`config.mk`:
```
export PLATFORM = asap7
export DESIGN_NAME = v_alu_mc
export DESIGN_NICKNAME = d
export VERILOG_FILES = /design/src/rtl/v_alu_pkg.sv /design/src/rtl/v_alu_core.sv /design/src/rtl/v_alu_mc.sv
export SDC_FILE = /design/constraint.sdc
export NUM_CORES = 1
export LEC_CHECK = 0
export BUFFER_PORTS_ARGS = -buffer_cell BUFx4_ASAP7_75t_R
export CAP_MARGIN = 20
export CORE_MARGIN = 3
export CORE_UTILIZATION = 45
export CORNER = TC
export DETAILED_ROUTE_END_ITERATION = 6
export GPL_TIMING_DRIVEN = 0
export PLACE_DENSITY = 0.63
export SYNTH_ARGS = -nofsm -noshare
export SYNTH_HDL_FRONTEND = slang
export SYNTH_SLANG_ARGS = --single-unit
```
`constraint.sdc`:
```
# times in ps, capacitances in fF
create_clock -name clk -period 1132 [get_ports clk]
set_input_delay 113.2 -clock clk [delete_from_list [all_inputs] [get_ports clk]]
set_output_delay 113.2 -clock clk [all_outputs]
set_load 5 [all_outputs]
```
`src/rtl/v_alu_pkg.sv`:
```
// Shared opcodes and FSM state encodings for the multi-cycle ALU.
package v_alu_pkg;
  localparam logic [3:0] ALU_ADD  = 4'h0;
  localparam logic [3:0] ALU_SUB  = 4'h1;
  localparam logic [3:0] ALU_XOR  = 4'h2;
  localparam logic [3:0] ALU_OR   = 4'h3;
  localparam logic [3:0] ALU_AND  = 4'h4;
  localparam logic [3:0] ALU_SLL  = 4'h5;
  localparam logic [3:0] ALU_SRL  = 4'h6;
  localparam logic [3:0] ALU_SRA  = 4'h7;
  localparam logic [3:0] ALU_SLT  = 4'h8;
  localparam logic [3:0] ALU_SLTU = 4'h9;
  localparam logic [3:0] ALU_MUL  = 4'hA;
  localparam logic [3:0] ALU_MULH = 4'hB;
  localparam logic [3:0] ALU_DIV  = 4'hC;
  localparam logic [3:0] ALU_DIVU = 4'hD;
  localparam logic [3:0] ALU_REM  = 4'hE;
  localparam logic [3:0] ALU_REMU = 4'hF;

  typedef enum logic [1:0] {
    S_IDLE = 2'd0,
    S_EXEC = 2'd1,
    S_DONE = 2'd2
  } state_e;
endpackage

```
`src/rtl/v_alu_core.sv`:
```
// Combinational single-cycle ALU ops (ADD..SLTU) with ADD/SUB carry and overflow.
module v_alu_core
  import v_alu_pkg::*;
#(
  parameter int WIDTH = 32,
  parameter int SHW   = $clog2(WIDTH)
) (
  input  logic [WIDTH-1:0] i_a,
  input  logic [WIDTH-1:0] i_b,
  input  logic [3:0]       i_op,
  output logic [WIDTH-1:0] o_res,
  output logic             o_c,
  output logic             o_v
);
  logic [WIDTH:0]          w_add;
  logic [WIDTH:0]          w_sub;
  logic [SHW-1:0]          w_sh;
  logic signed [WIDTH-1:0] w_as;
  logic signed [WIDTH-1:0] w_bs;

  assign w_add = {1'b0, i_a} + {1'b0, i_b};
  assign w_sub = {1'b0, i_a} - {1'b0, i_b};
  assign w_sh  = i_b[SHW-1:0];
  assign w_as  = $signed(i_a);
  assign w_bs  = $signed(i_b);

  always_comb begin
    o_res = '0;
    o_c   = 1'b0;
    o_v   = 1'b0;
    case (i_op)
      ALU_ADD: begin
        o_res = w_add[WIDTH-1:0];
        o_c   = w_add[WIDTH];
        o_v   = (i_a[WIDTH-1] == i_b[WIDTH-1]) && (w_add[WIDTH-1] != i_a[WIDTH-1]);
      end
      ALU_SUB: begin
        // C is the inverted borrow, matching the single-cycle ALU
        o_res = w_sub[WIDTH-1:0];
        o_c   = ~w_sub[WIDTH];
        o_v   = (i_a[WIDTH-1] != i_b[WIDTH-1]) && (w_sub[WIDTH-1] != i_a[WIDTH-1]);
      end
      ALU_XOR:  o_res = i_a ^ i_b;
      ALU_OR:   o_res = i_a | i_b;
      ALU_AND:  o_res = i_a & i_b;
      ALU_SLL:  o_res = i_a << w_sh;
      ALU_SRL:  o_res = i_a >> w_sh;
      ALU_SRA:  o_res = w_as >>> w_sh;
      ALU_SLT:  o_res = {{(WIDTH-1){1'b0}}, (w_as < w_bs)};
      ALU_SLTU: o_res = {{(WIDTH-1){1'b0}}, (i_a < i_b)};
      default:  o_res = '0;
    endcase
  end
endmodule

```
`src/rtl/v_alu_mc.sv`:
```
// Handshaked multi-cycle ALU: single-cycle ops via v_alu_core, iterative
// shift-add multiply and restoring divide sharing one 2*WIDTH accumulator.
module v_alu_mc
  import v_alu_pkg::*;
#(
  parameter int WIDTH = 32,
  parameter int SHW   = $clog2(WIDTH)
) (
  input  logic             clk,
  input  logic             rst_n,
  input  logic             in_valid,
  output logic             in_ready,
  input  logic [WIDTH-1:0] A,
  input  logic [WIDTH-1:0] B,
  input  logic [3:0]       alu_op,
  output logic             out_valid,
  input  logic             out_ready,
  output logic [WIDTH-1:0] result,
  output logic             Z,
  output logic             N,
  output logic             C,
  output logic             V,
  output logic             busy
);
  localparam int W2 = 2 * WIDTH;

  function automatic logic [WIDTH-1:0] cond_neg(input logic [WIDTH-1:0] x, input logic n);
    return n ? -x : x;
  endfunction

  // High half of a conditionally negated {hi,lo}: the +1 carries into hi only when lo is 0.
  function automatic logic [WIDTH-1:0] neg_hi(input logic [WIDTH-1:0] hi,
                                              input logic [WIDTH-1:0] lo, input logic n);
    return n ? (~hi + {{(WIDTH-1){1'b0}}, (lo == '0)}) : hi;
  endfunction

  state_e           r_state, w_state_nx;
  logic             r_vld_p0;
  logic [WIDTH-1:0] r_a_p0, r_b_p0;
  logic [3:0]       r_op_p0;
  logic [W2-1:0]    r_acc;
  logic [WIDTH-1:0] r_dvs;
  logic [SHW-1:0]   r_cnt;
  logic             r_neg, r_neg_a;
  logic [WIDTH-1:0] r_res;
  logic             r_z, r_n, r_c, r_v;

  logic             w_accept, w_is_mul, w_is_div, w_sgn_op, w_b_zero, w_ovf, w_div_spec;
  logic             w_a_neg, w_b_neg, w_last, w_load_res, w_c_nx, w_v_nx;
  logic             w_core_c, w_core_v;
  logic [WIDTH-1:0] w_core_res, w_spec_res, w_iter_res, w_res_nx;
  logic [WIDTH:0]   w_mul_sum, w_shift, w_trial;
  logic [W2-1:0]    w_acc_nx;

  v_alu_core #(.WIDTH(WIDTH), .SHW(SHW)) u_core (
    .i_a   (r_a_p0),
    .i_b   (r_b_p0),
    .i_op  (r_op_p0),
    .o_res (w_core_res),
    .o_c   (w_core_c),
    .o_v   (w_core_v)
  );

  assign in_ready  = rst_n && (r_state == S_IDLE) && !r_vld_p0;
  assign w_accept  = in_valid && in_ready;
  assign out_valid = (r_state == S_DONE);
  assign busy      = (r_state != S_IDLE);
  assign result    = r_res;
  assign {Z, N, C, V} = {r_z, r_n, r_c, r_v};

  assign w_is_mul   = (r_op_p0 == ALU_MUL) || (r_op_p0 == ALU_MULH);
  assign w_is_div   = (r_op_p0[3:2] == 2'b11);
  assign w_sgn_op   = (r_op_p0 == ALU_MULH) || (r_op_p0 == ALU_DIV) || (r_op_p0 == ALU_REM);
  assign w_b_zero   = (r_b_p0 == '0);
  assign w_ovf      = ((r_op_p0 == ALU_DIV) || (r_op_p0 == ALU_REM)) &&
                      (r_a_p0 == {1'b1, {(WIDTH-1){1'b0}}}) && (r_b_p0 == '1);
  assign w_div_spec = w_is_div && (w_b_zero || w_ovf);
  assign w_a_neg    = w_sgn_op && r_a_p0[WIDTH-1];
  assign w_b_neg    = w_sgn_op && r_b_p0[WIDTH-1];
  assign w_last     = (r_cnt == SHW'(WIDTH - 1));

  // op[1] separates DIV/DIVU (0) from REM/REMU (1)
  always_comb begin
    w_spec_res = '0;
    if (w_b_zero)         w_spec_res = r_op_p0[1] ? r_a_p0 : '1;
    else if (!r_op_p0[1]) w_spec_res = r_a_p0;
  end

  // Iteration step: multiply shifts right adding the multiplicand, divide shifts left restoring
  assign w_mul_sum = {1'b0, r_acc[W2-1:WIDTH]} + (r_acc[0] ? {1'b0, r_dvs} : '0);
  assign w_shift   = r_acc[W2-1:WIDTH-1];
  assign w_trial   = w_shift - {1'b0, r_dvs};
  assign w_acc_nx  = w_is_mul ? {w_mul_sum, r_acc[WIDTH-1:1]}
                   : (w_trial[WIDTH] ? {w_shift[WIDTH-1:0], r_acc[WIDTH-2:0], 1'b0}
                                     : {w_trial[WIDTH-1:0], r_acc[WIDTH-2:0], 1'b1});

  always_comb begin
    case (r_op_p0)
      ALU_MUL:           w_iter_res = w_acc_nx[WIDTH-1:0];
      ALU_MULH:          w_iter_res = neg_hi(w_acc_nx[W2-1:WIDTH], w_acc_nx[WIDTH-1:0], r_neg);
      ALU_DIV, ALU_DIVU: w_iter_res = cond_neg(w_acc_nx[WIDTH-1:0], r_neg);
      ALU_REM, ALU_REMU: w_iter_res = cond_neg(w_acc_nx[W2-1:WIDTH], r_neg_a);
      default:           w_iter_res = '0;
    endcase
  end

  always_comb begin
    w_state_nx = r_state;
    w_load_res = 1'b0;
    w_res_nx   = '0;
    w_c_nx     = 1'b0;
    w_v_nx     = 1'b0;
    case (r_state)
      S_IDLE: begin
        if (r_vld_p0) begin
          w_load_res = !(w_is_mul || (w_is_div && !w_div_spec));
          w_state_nx = w_load_res ? S_DONE : S_EXEC;
          w_res_nx   = w_div_spec ? w_spec_res : w_core_res;
          w_c_nx     = w_core_c;
          w_v_nx     = w_core_v;
        end
      end
      S_EXEC: begin
        if (w_last) begin
          w_state_nx = S_DONE;
          w_load_res = 1'b1;
          w_res_nx   = w_iter_res;
        end
      end
      S_DONE:  if (out_ready) w_state_nx = S_IDLE;
      default: w_state_nx = S_IDLE;
    endcase
  end

  always_ff @(posedge clk or negedge rst_n) begin
    if (!rst_n) begin
      r_state  <= S_IDLE;
      r_vld_p0 <= 1'b0;
      r_cnt    <= '0;
      r_res    <= '0;
      {r_z, r_n, r_c, r_v} <= 4'b0;
    end else begin
      r_state  <= w_state_nx;
      r_vld_p0 <= w_accept;
      r_cnt    <= (r_state == S_EXEC) ? r_cnt + SHW'(1) : '0;
      if (w_load_res) begin
        r_res <= w_res_nx;
        r_z   <= (w_res_nx == '0);
        r_n   <= w_res_nx[WIDTH-1];
        r_c   <= w_c_nx;
        r_v   <= w_v_nx;
      end
    end
  end

  // Stage p0: operand capture; EXEC loads magnitudes then iterates in place
  always_ff @(posedge clk) begin
    if (w_accept) begin
      r_a_p0  <= A;
      r_b_p0  <= B;
      r_op_p0 <= alu_op;
    end
    if ((r_state == S_IDLE) && r_vld_p0) begin
      r_acc   <= {{WIDTH{1'b0}}, cond_neg(r_a_p0, w_a_neg)};
      r_dvs   <= cond_neg(r_b_p0, w_b_neg);
      r_neg   <= w_a_neg ^ w_b_neg;
      r_neg_a <= w_a_neg;
    end else if (r_state == S_EXEC) begin
      r_acc   <= w_acc_nx;
    end
  end
endmodule

```
### Word level (Yosys, flattened, before mapping)

Cells that the tools add are included.

* register bits after elaboration: 210
* input bits: 72
* output and inout port bits: 39
* word-level logic and storage cells: 130

* add/subtract/negate cells: 10
* order comparisons: 2
* eq/ne operators: 28
* shifts and indexed selects: 3
* muxes and demuxes: 34
* bitwise operators: 6
* reductions and logical operators: 31

Operators by type and width (number)
* $mux W32: 14
* $pmux W32 S10: 1
* $mux W64: 2
* $neg A32 Y32: 4
* $pmux W32 S4: 1
* $logic_not A32 Y1: 3
* $add A32 B32 Y33: 2
* $eq A32 B32 Y1 const B: 2
* $lt A32 B32 Y1: 2
* $pmux W32 S2: 1
* $sub A32 B32 Y33: 1
* $sub A33 B32 Y33: 1
* $add A32 B1 Y32: 1
* $and A32 B32 Y32: 1
* $eq A4 B4 Y1 const B: 8
* $not A32 Y32: 1
* $or A32 B32 Y32: 1
* $shl A32 B5 Y32: 1
* $shr A32 B5 Y32: 1
* $sshr A32 B5 Y32: 1
* $xor A32 B32 Y32: 1
* $eq A4 B3 Y1 const B: 4
* $logic_and A1 B1 Y1: 12
* $eq A4 B2 Y1 const B: 2
* other kinds (23): 46

### Logic depth before layout (Yosys ltp)

Gate-level depths: netlist of the first run.

* depth in word-level cells: 12
* gate-level depth with buffers: 28
* mapped depth without buffers: 22

### Modules after synthesis

A second synthesis of the first run with hierarchy kept.

* cell total of the unflattened synthesis: 4291
* area, all modules: 483.327 µm²

Modules (own cells, without submodules)
* v_alu_mc: times used 1, cells each 2797, area each 332.162 µm², seq. area each 64.706 µm²
* v_alu_core: times used 1, cells each 1494, area each 151.165 µm², seq. area each 0.000 µm²

### Least setup slack after synthesis of the first run

OpenSTA, ideal clock, no wires.

* path kind: reg2reg
* start point: register r_acc[0]
* end point: register r_z, in the netlist Z
* setup time: 21.5 ps
* arrival time: 904.3 ps
* required time: 1110.5 ps
* setup slack: 206.2 ps
* cell stages (with the launch flop): 27
* buffers on the path: 6
* period minus slack after synthesis: 925.8 ps
* cells stage by stage: DFFHQNx1 > BUFx3 > BUFx3 > BUFx2 > BUFx2 > BUFx2 > BUFx2 > OR2x2 > FAx1 > INVx1 > OA21x2 > OR3x1 > AO33x2 > AO221x1 > AO21x1 > OA211x2 > AOI21x1 > OA31x2 > AND4x1 > AND4x1 > OA211x2 > AND3x1 > OA222x2 > AND4x1 > AND4x1 > AND5x1 > AO32x2

* longest elaborated chain between the ends: 10
* elaborated cells between the ends (all ways): 16
* classes of those cells: 4 x add/sub; 9 x mux; 1 x bitwise; 2 x reduce/logical

RTL lines
* start, declared: RTL line v_alu_mc.sv:41 `logic [W2-1:0] r_acc;`
* start signal, assigned: RTL line v_alu_mc.sv:164 `r_acc <= {{WIDTH{1'b0}}, cond_neg(r_a_p0, w_a_neg)};`
* start signal, assigned: RTL line v_alu_mc.sv:169 `r_acc <= w_acc_nx;`
* $mux W32: RTL line v_alu_mc.sv:90 `assign w_mul_sum = {1'b0, r_acc[W2-1:WIDTH]} + (r_acc[0] ? {1'b0, r_dvs} : '0);`
* $add A32 B32 Y33: RTL line v_alu_mc.sv:90
* $mux W64 *: RTL line v_alu_mc.sv:93 `assign w_acc_nx = w_is_mul ? {w_mul_sum, r_acc[WIDTH-1:1]}`
* $logic_not A32 Y1 or $not A32 Y32 (tied branches): RTL line v_alu_mc.sv:34 `return n ? (~hi + {{(WIDTH-1){1'b0}}, (lo == '0)}) : hi;`
* $add A32 B1 Y32: RTL line v_alu_mc.sv:34
* $mux W32: RTL line v_alu_mc.sv:34
* $pmux W32 S4 *: RTL line v_alu_mc.sv:98 `case (r_op_p0)`
* $mux W32 *: RTL line v_alu_mc.sv:124 `if (w_last) begin`
* $pmux W32 S2 *: RTL line v_alu_mc.sv:113 `case (r_state)`
* $logic_not A32 Y1 *: RTL line v_alu_mc.sv:148 `r_z <= (w_res_nx == '0);`
* end signal, assigned: RTL line v_alu_mc.sv:148
* end, declared: RTL line v_alu_mc.sv:46 `logic r_z, r_n, r_c, r_v;`

Mark *: on every way between the ends. The rest lies on a longest branch, timed or not.
A chain may end at the register's enable or synchronous reset.

### Worst setup path after layout of the first run

Ends and elaborated chain as after synthesis.

==> impl_metrics.toml, run 1 <==
[route]
first_pass_iters = 4
routed_wl_um = 17890
vias_per_cell = 9.620
first_iter_violations = 1172
wl_m4_um = 2632
wl_per_cell_um = 3.981
drcViolationCount = 0
num_vias = 43230
antenna_left = 0
wl_m2_um = 5711
m3_length_um = 8523

[synthesis]
synthArstFlopShare_pct = 20.57
ys_types = 62
synth_area_sq_um = 455.4
yosysWarnings = 1
ys_seq_area_share_pct = 14.21
syn_area_per_cell_sq_um = 0.1131
synthCells = 4026
synth_flop_cell = "DFFHQNx1"
ys_ff_latch = 209

[global_route]
grt_start_max_net_pins = 45
grt.total_usage_pct = 14.08
grt.overflow.total = 0
grt_pass1_wl_um = 24410
grt_pass1_vias = 35430

[clocking]
cts-resized-gates = 0
cts_tree = "built"
clock_latency_ps = 92
clockRootBuffer = "BUFx8"
clkSinkCount = 209
clk_pin_slew_ps = 19
htreeDepth = 1
clockBufferDepth = 3
numCtsBuffers = 15
cts_setup_buffers = 0
hold_buffers = 0

[setup_path]
startpoint_type = "register"
worstSetupPathType = "register to register"
cp.required_ps = 1205
endpoint_kind = "register"
arrival_ps = 1167
crit_fanout = 19
reg2reg_slack_ps = 38

[final_layout]
drive_gt1_share_pct = 43.61
diodes = 0
n_fill_cell = 5685
fin_cells = 4494
syn_to_final_growth_pct = 5.984
design_area_sq_um = 482.6
fin_nets = 4271

[place]
dpl_cell_area_sq_um = 476.9
port_buffers = 110
dpl.hpwl_um = 14440
placedCellCount = 4469
gp_congestion = 0.6916

[die]
core_sq_um = 994.5
dieArea_sq_um = 1430
rows = 116
start_util_pct = 45.79
io_pins = 111
die_y_um = 37.81
die_w_um = 37.81

[sta]
max_clock_freq_mhz = 914.1
period_share_pct = 96.64
drv_slew = 0
fin_setup_tns_ps = 0
setup_viol = 0
finClkSkew_ps = 8.622
rsz0062_at_grt = "false"
whs_ps = 32.81
finalHoldViolations = 0
relSlewSlack_pct = 57.50
layout_min_cycle_time_ps = 1094
worst_pin_slew_ps = 136.0

[worst_hold_path]
hold_class = "input port to asynchronous set/reset pin"

[job]
drv_cap = 0

[outcome]
outcome = "completed"
synth_stat cells (20+ instances only):
library cell,n,area [sq um]
NOR2x1,208,18.20
AO221x1,39,5.686
NAND2x1,211,18.46
OR3x1,137,11.98
OR5x1,22,2.566
AND3x1,189,16.53
DFFASRHQNx1,43,16.30
AND2x2,290,25.37
OA22x2,37,5.395
OAI22x1,33,4.811
AND5x1,36,4.199
OR4x1,62,6.328
OR2x2,114,9.973
INVx1,227,9.929
AND4x1,81,8.267
DFFHQNx1,166,48.41
BUFx3,20,1.750
BUFx2,332,24.20
AOI21x1,103,12.01
AO22x1,35,4.593
AO32x1,54,6.299
OA21x2,212,21.64
OA211x2,179,20.88
OAI21x1,102,11.90
XOR2x2,49,7.859
MAJx2,78,10.24
XNOR2x2,253,40.58
AO21x1,504,44.09
OA222x2,35,6.124
AOI211x1,25,4.374
worst paths after layout:
| kind | startpoint | to | cells past startpoint |
|---|---|---|---|
| max | r_acc[0] | Z | 25 |
| min | rst_n | result[5] | 1 |
| max reg2reg | r_acc[0] | Z | 25 |
| min reg2reg | result[0] | result[0] | 1 |
| max in group asynchronous | rst_n | r_state[1] | 1 |
| min in group clk | B[14] | r_b_p0[14] | 2 |
worst max-delay path, cell delays in order (launching register included):
cell      delay (ps)
DFFHQNx1          49
BUFx3             28
BUFx3             32
BUFx2             40
BUFx2             64
BUFx2             60
OR2x2             34
FAx1              33
INVx1             28
OA21x2            30
OR3x1             32
AO33x2            55
AO221x1           49
AO21x1            46
OA211x2           43
AOI21x1           34
OA31x2            52
AND4x1            52
AND4x1            46
OA211x2           32
AND3x1            25
OA222x2           38
AND4x1            30
AND4x1            38
AND5x1            43
AO32x2            28
final cells by class:
| class | instances | area (sq um) | area share (%) |
|---|---|---|---|
| multi-input combinational | 3213 | 351.6 | 72.85 |
| sequential | 209 | 64.71 | 13.41 |
| buffer | 372 | 28.81 | 5.969 |
| timing repair buffer | 110 | 11.23 | 2.326 |
| inverter | 230 | 10.16 | 2.106 |
| tap | 291 | 8.486 | 1.758 |
| clock buffer | 21 | 5.307 | 1.100 |
| tie | 43 | 1.881 | 0.3897 |
| clock inverter | 5 | 0.4666 | 0.09667 |
layer usage:
| layer | vias to the layer above | part of all wire, % | global-route usage, % |
|---|---|---|---|
| M1 | 14830 | - | - |
| M2 | 23800 | 32 | 30.33 |
| M4 | 529 | 15 | 4.533 |
| M7 | - | 0.31 | 0.3586 |
| M3 | 4036 | 48 | 28.70 |
| M5 | 22 | 5.3 | 4.522 |
| M6 | 10 | 0.084 | 0.008441 |
kinds of logic (layout without fill, tap and decap cells):
kind of cell / after synthesis / after routing / synth area share (%)
flops: 209 / 209 / 14.21
buf+inv: 603 / 738 / 8.574
fa+ha+maj: 84 / 84 / 2.504
xor+xnor: 304 / 304 / 10.71
compound gates: 1437 / 1437 / 35.96
simple gates: 1388 / 1388 / 28.03
other cells: 1 / 43 / 0.009605
metrics by stage:
stage | setup slack [ps] | utilization [%]
2_1_floorplan | 206.2 | -
3_3_place_gp | 30.23 | 47.96
3_5_place_dp | 29.07 | 47.96
4_1_cts | 27.58 | 48.54
5_1_grt | 17.49 | 48.53
6_report | 38.04 | 48.53
flip-flops by register name (all words and copies together), names as in the netlist:
signal    cells
Z             1
r_acc        64
r_op_p0       4
r_vld_p0      1
C             1
r_cnt         5
r_b_p0       32
r_a_p0       32
r_neg_a       1
r_dvs        32
result       32
V             1
r_neg         1
r_state       2
cell usage in the layout, fill, tap and decap left out, types with 179 or more instances in the layout:
cell type  instances
AO21x1           504
NAND2x1          211
INVx1            227
NOR2x1           208
BUFx2            335
XNOR2x2          253
OA21x2           212
AND2x2           290
AND3x1           189
OA211x2          179
Power of run 1 is left out: the tool's default activity adds up to more than one toggle a clock period on the data nets, which glitch-free logic cannot reach.
==> run 2: changes to the inputs <==
Settings changed: BUFFER_PORTS_ARGS -buffer_cell BUFx4_ASAP7_75t_R to default, DONT_BUFFER_PORTS from default to 1, PLACE_DENSITY 0.63 to 0.62.
==> impl_metrics.toml, run 2 (same netlist as run 1, synthesis figures left out) <==
[outcome]
outcome = "completed"

[sta]
drv_slew = 0
setup_viol = 0
worst_pin_slew_ps = 209.8
max_clock_freq_mhz = 920.0
relSlewSlack_pct = 34.43
layout_min_cycle_time_ps = 1087
finClkSkew_ps = 8.675
finalHoldViolations = 0
rsz0062_at_grt = "false"
period_share_pct = 96.02
fin_setup_tns_ps = 0

[route]
vias_per_cell = 9.696
wl_m4_um = 2521
routed_wl_um = 17880
drcViolationCount = 0
wl_m2_um = 5875
first_iter_violations = 1143
antenna_left = 0
num_vias = 42540
first_pass_iters = 4
wl_per_cell_um = 4.075
m3_length_um = 8331

[place]
dpl.hpwl_um = 14450
port_buffers = 0
gp_congestion = 0.7015

[final_layout]
mostFrequentLayoutCell = "AO21x1"
drive_gt1_share_pct = 42.14
fin_nets = 4163
n_fill_cell = 5556
largest_register = "r_acc"
syn_to_final_growth_pct = 3.746
final_cell_mix = "504 x AO21x1, 333 x BUFx2, 290 x AND2x2"
diodes = 0
largest_reg_flops = 64

[global_route]
grt.overflow.total = 0
grt_pass1_vias = 35050
grt.total_usage_pct = 14.09
grt_start_max_net_pins = 44
grt_pass1_wl_um = 24340

[die]
start_util_pct = 45.79
die_w_um = 37.81
io_pins = 111
die_y_um = 37.81
dieArea_sq_um = 1430
rows = 116
core_sq_um = 994.5

[setup_path]
worstSetupPathType = "register to register"
cp.required_ps = 1201
max_stage_delay_ps = 66
endpoint_kind = "register"
arrival_ps = 1156
cp.buffers_inverters = 6
crit_fanout = 19
path_depth = 25
crit_top_cell = "AND4x1"
startpoint_type = "register"
critPathSlowestCell = "BUFx2"
cp_top_family = "compound AO/OA/AOI/OAI gates"
ff2ff_path_depth = 25

[clocking]
cts_tree = "built"
clk_pin_slew_ps = 17
cts_setup_buffers = 0
clkSinkCount = 209
numCtsBuffers = 16
clock_latency_ps = 93
clockRootBuffer = "BUFx8"
htreeDepth = 1
clockBufferDepth = 3

[job]
drv_cap = 0

[worst_hold_path]
hold_depth = 1
hold_class = "input port to register"
run 2: per-stage QoR:
| stage | instances | hold WS, ps | instance area [sq um] | utilization [%] | setup slack [ps] |
|---|---|---|---|---|---|
| after floorplan | 4068 | 54.74 | 457.2 | - | 206.2 |
| after global placement | 4359 | 56.81 | 465.7 | 46.83 | 28.09 |
| after detailed placement | 4359 | 57.23 | 465.7 | 46.83 | 28.63 |
| after CTS | 4388 | 18.65 | 472.5 | 47.52 | 21.82 |
| after global routing | 4387 | 17.78 | 472.5 | 47.51 | 15.61 |
| final | 4387 | 23.77 | 472.5 | 47.51 | 45.08 |
run 2: cell type report:
type | count | area [sq um] | share of cell area [%]
multi-input cells | 3213 | 351.6 | 74.42
flip-flops and latches | 209 | 64.71 | 13.70
plain buffers | 372 | 28.81 | 6.098
inverters | 230 | 10.16 | 2.151
well taps | 291 | 8.486 | 1.796
clock buffers | 20 | 5.468 | 1.157
tie cells | 43 | 1.881 | 0.3981
clock inverters | 8 | 1.268 | 0.2685
repair buffers | 1 | 0.07290 | 0.01543
run 2: worst paths after layout:
path | from | to | slack (ps)
setup / recovery | r_acc[0] | Z | 45
setup reg to reg | r_acc[0] | Z | 45
max in group asynchronous | rst_n | r_state[0] | 1024
hold reg to reg | result[0] | result[0] | 56
min in group asynchronous | rst_n | result[2] | 47
hold / removal | A[21] | r_a_p0[21] | 24
run 2: timing repair:
item	in CTS	in global routing
hold endpoints to repair	43	0
resized for setup	0	0
setup endpoints to repair	0	1
hold buffers	1	0
run 2: routing by layer:
layer,vias to the layer above,GRT usage (%)
M1,14620,-
M2,23510,30.64
M3,3828,28.25
M4,561,4.379
M5,18,5.274
M6,2,0
M7,-,0
Power of run 2 is left out for the same reason.
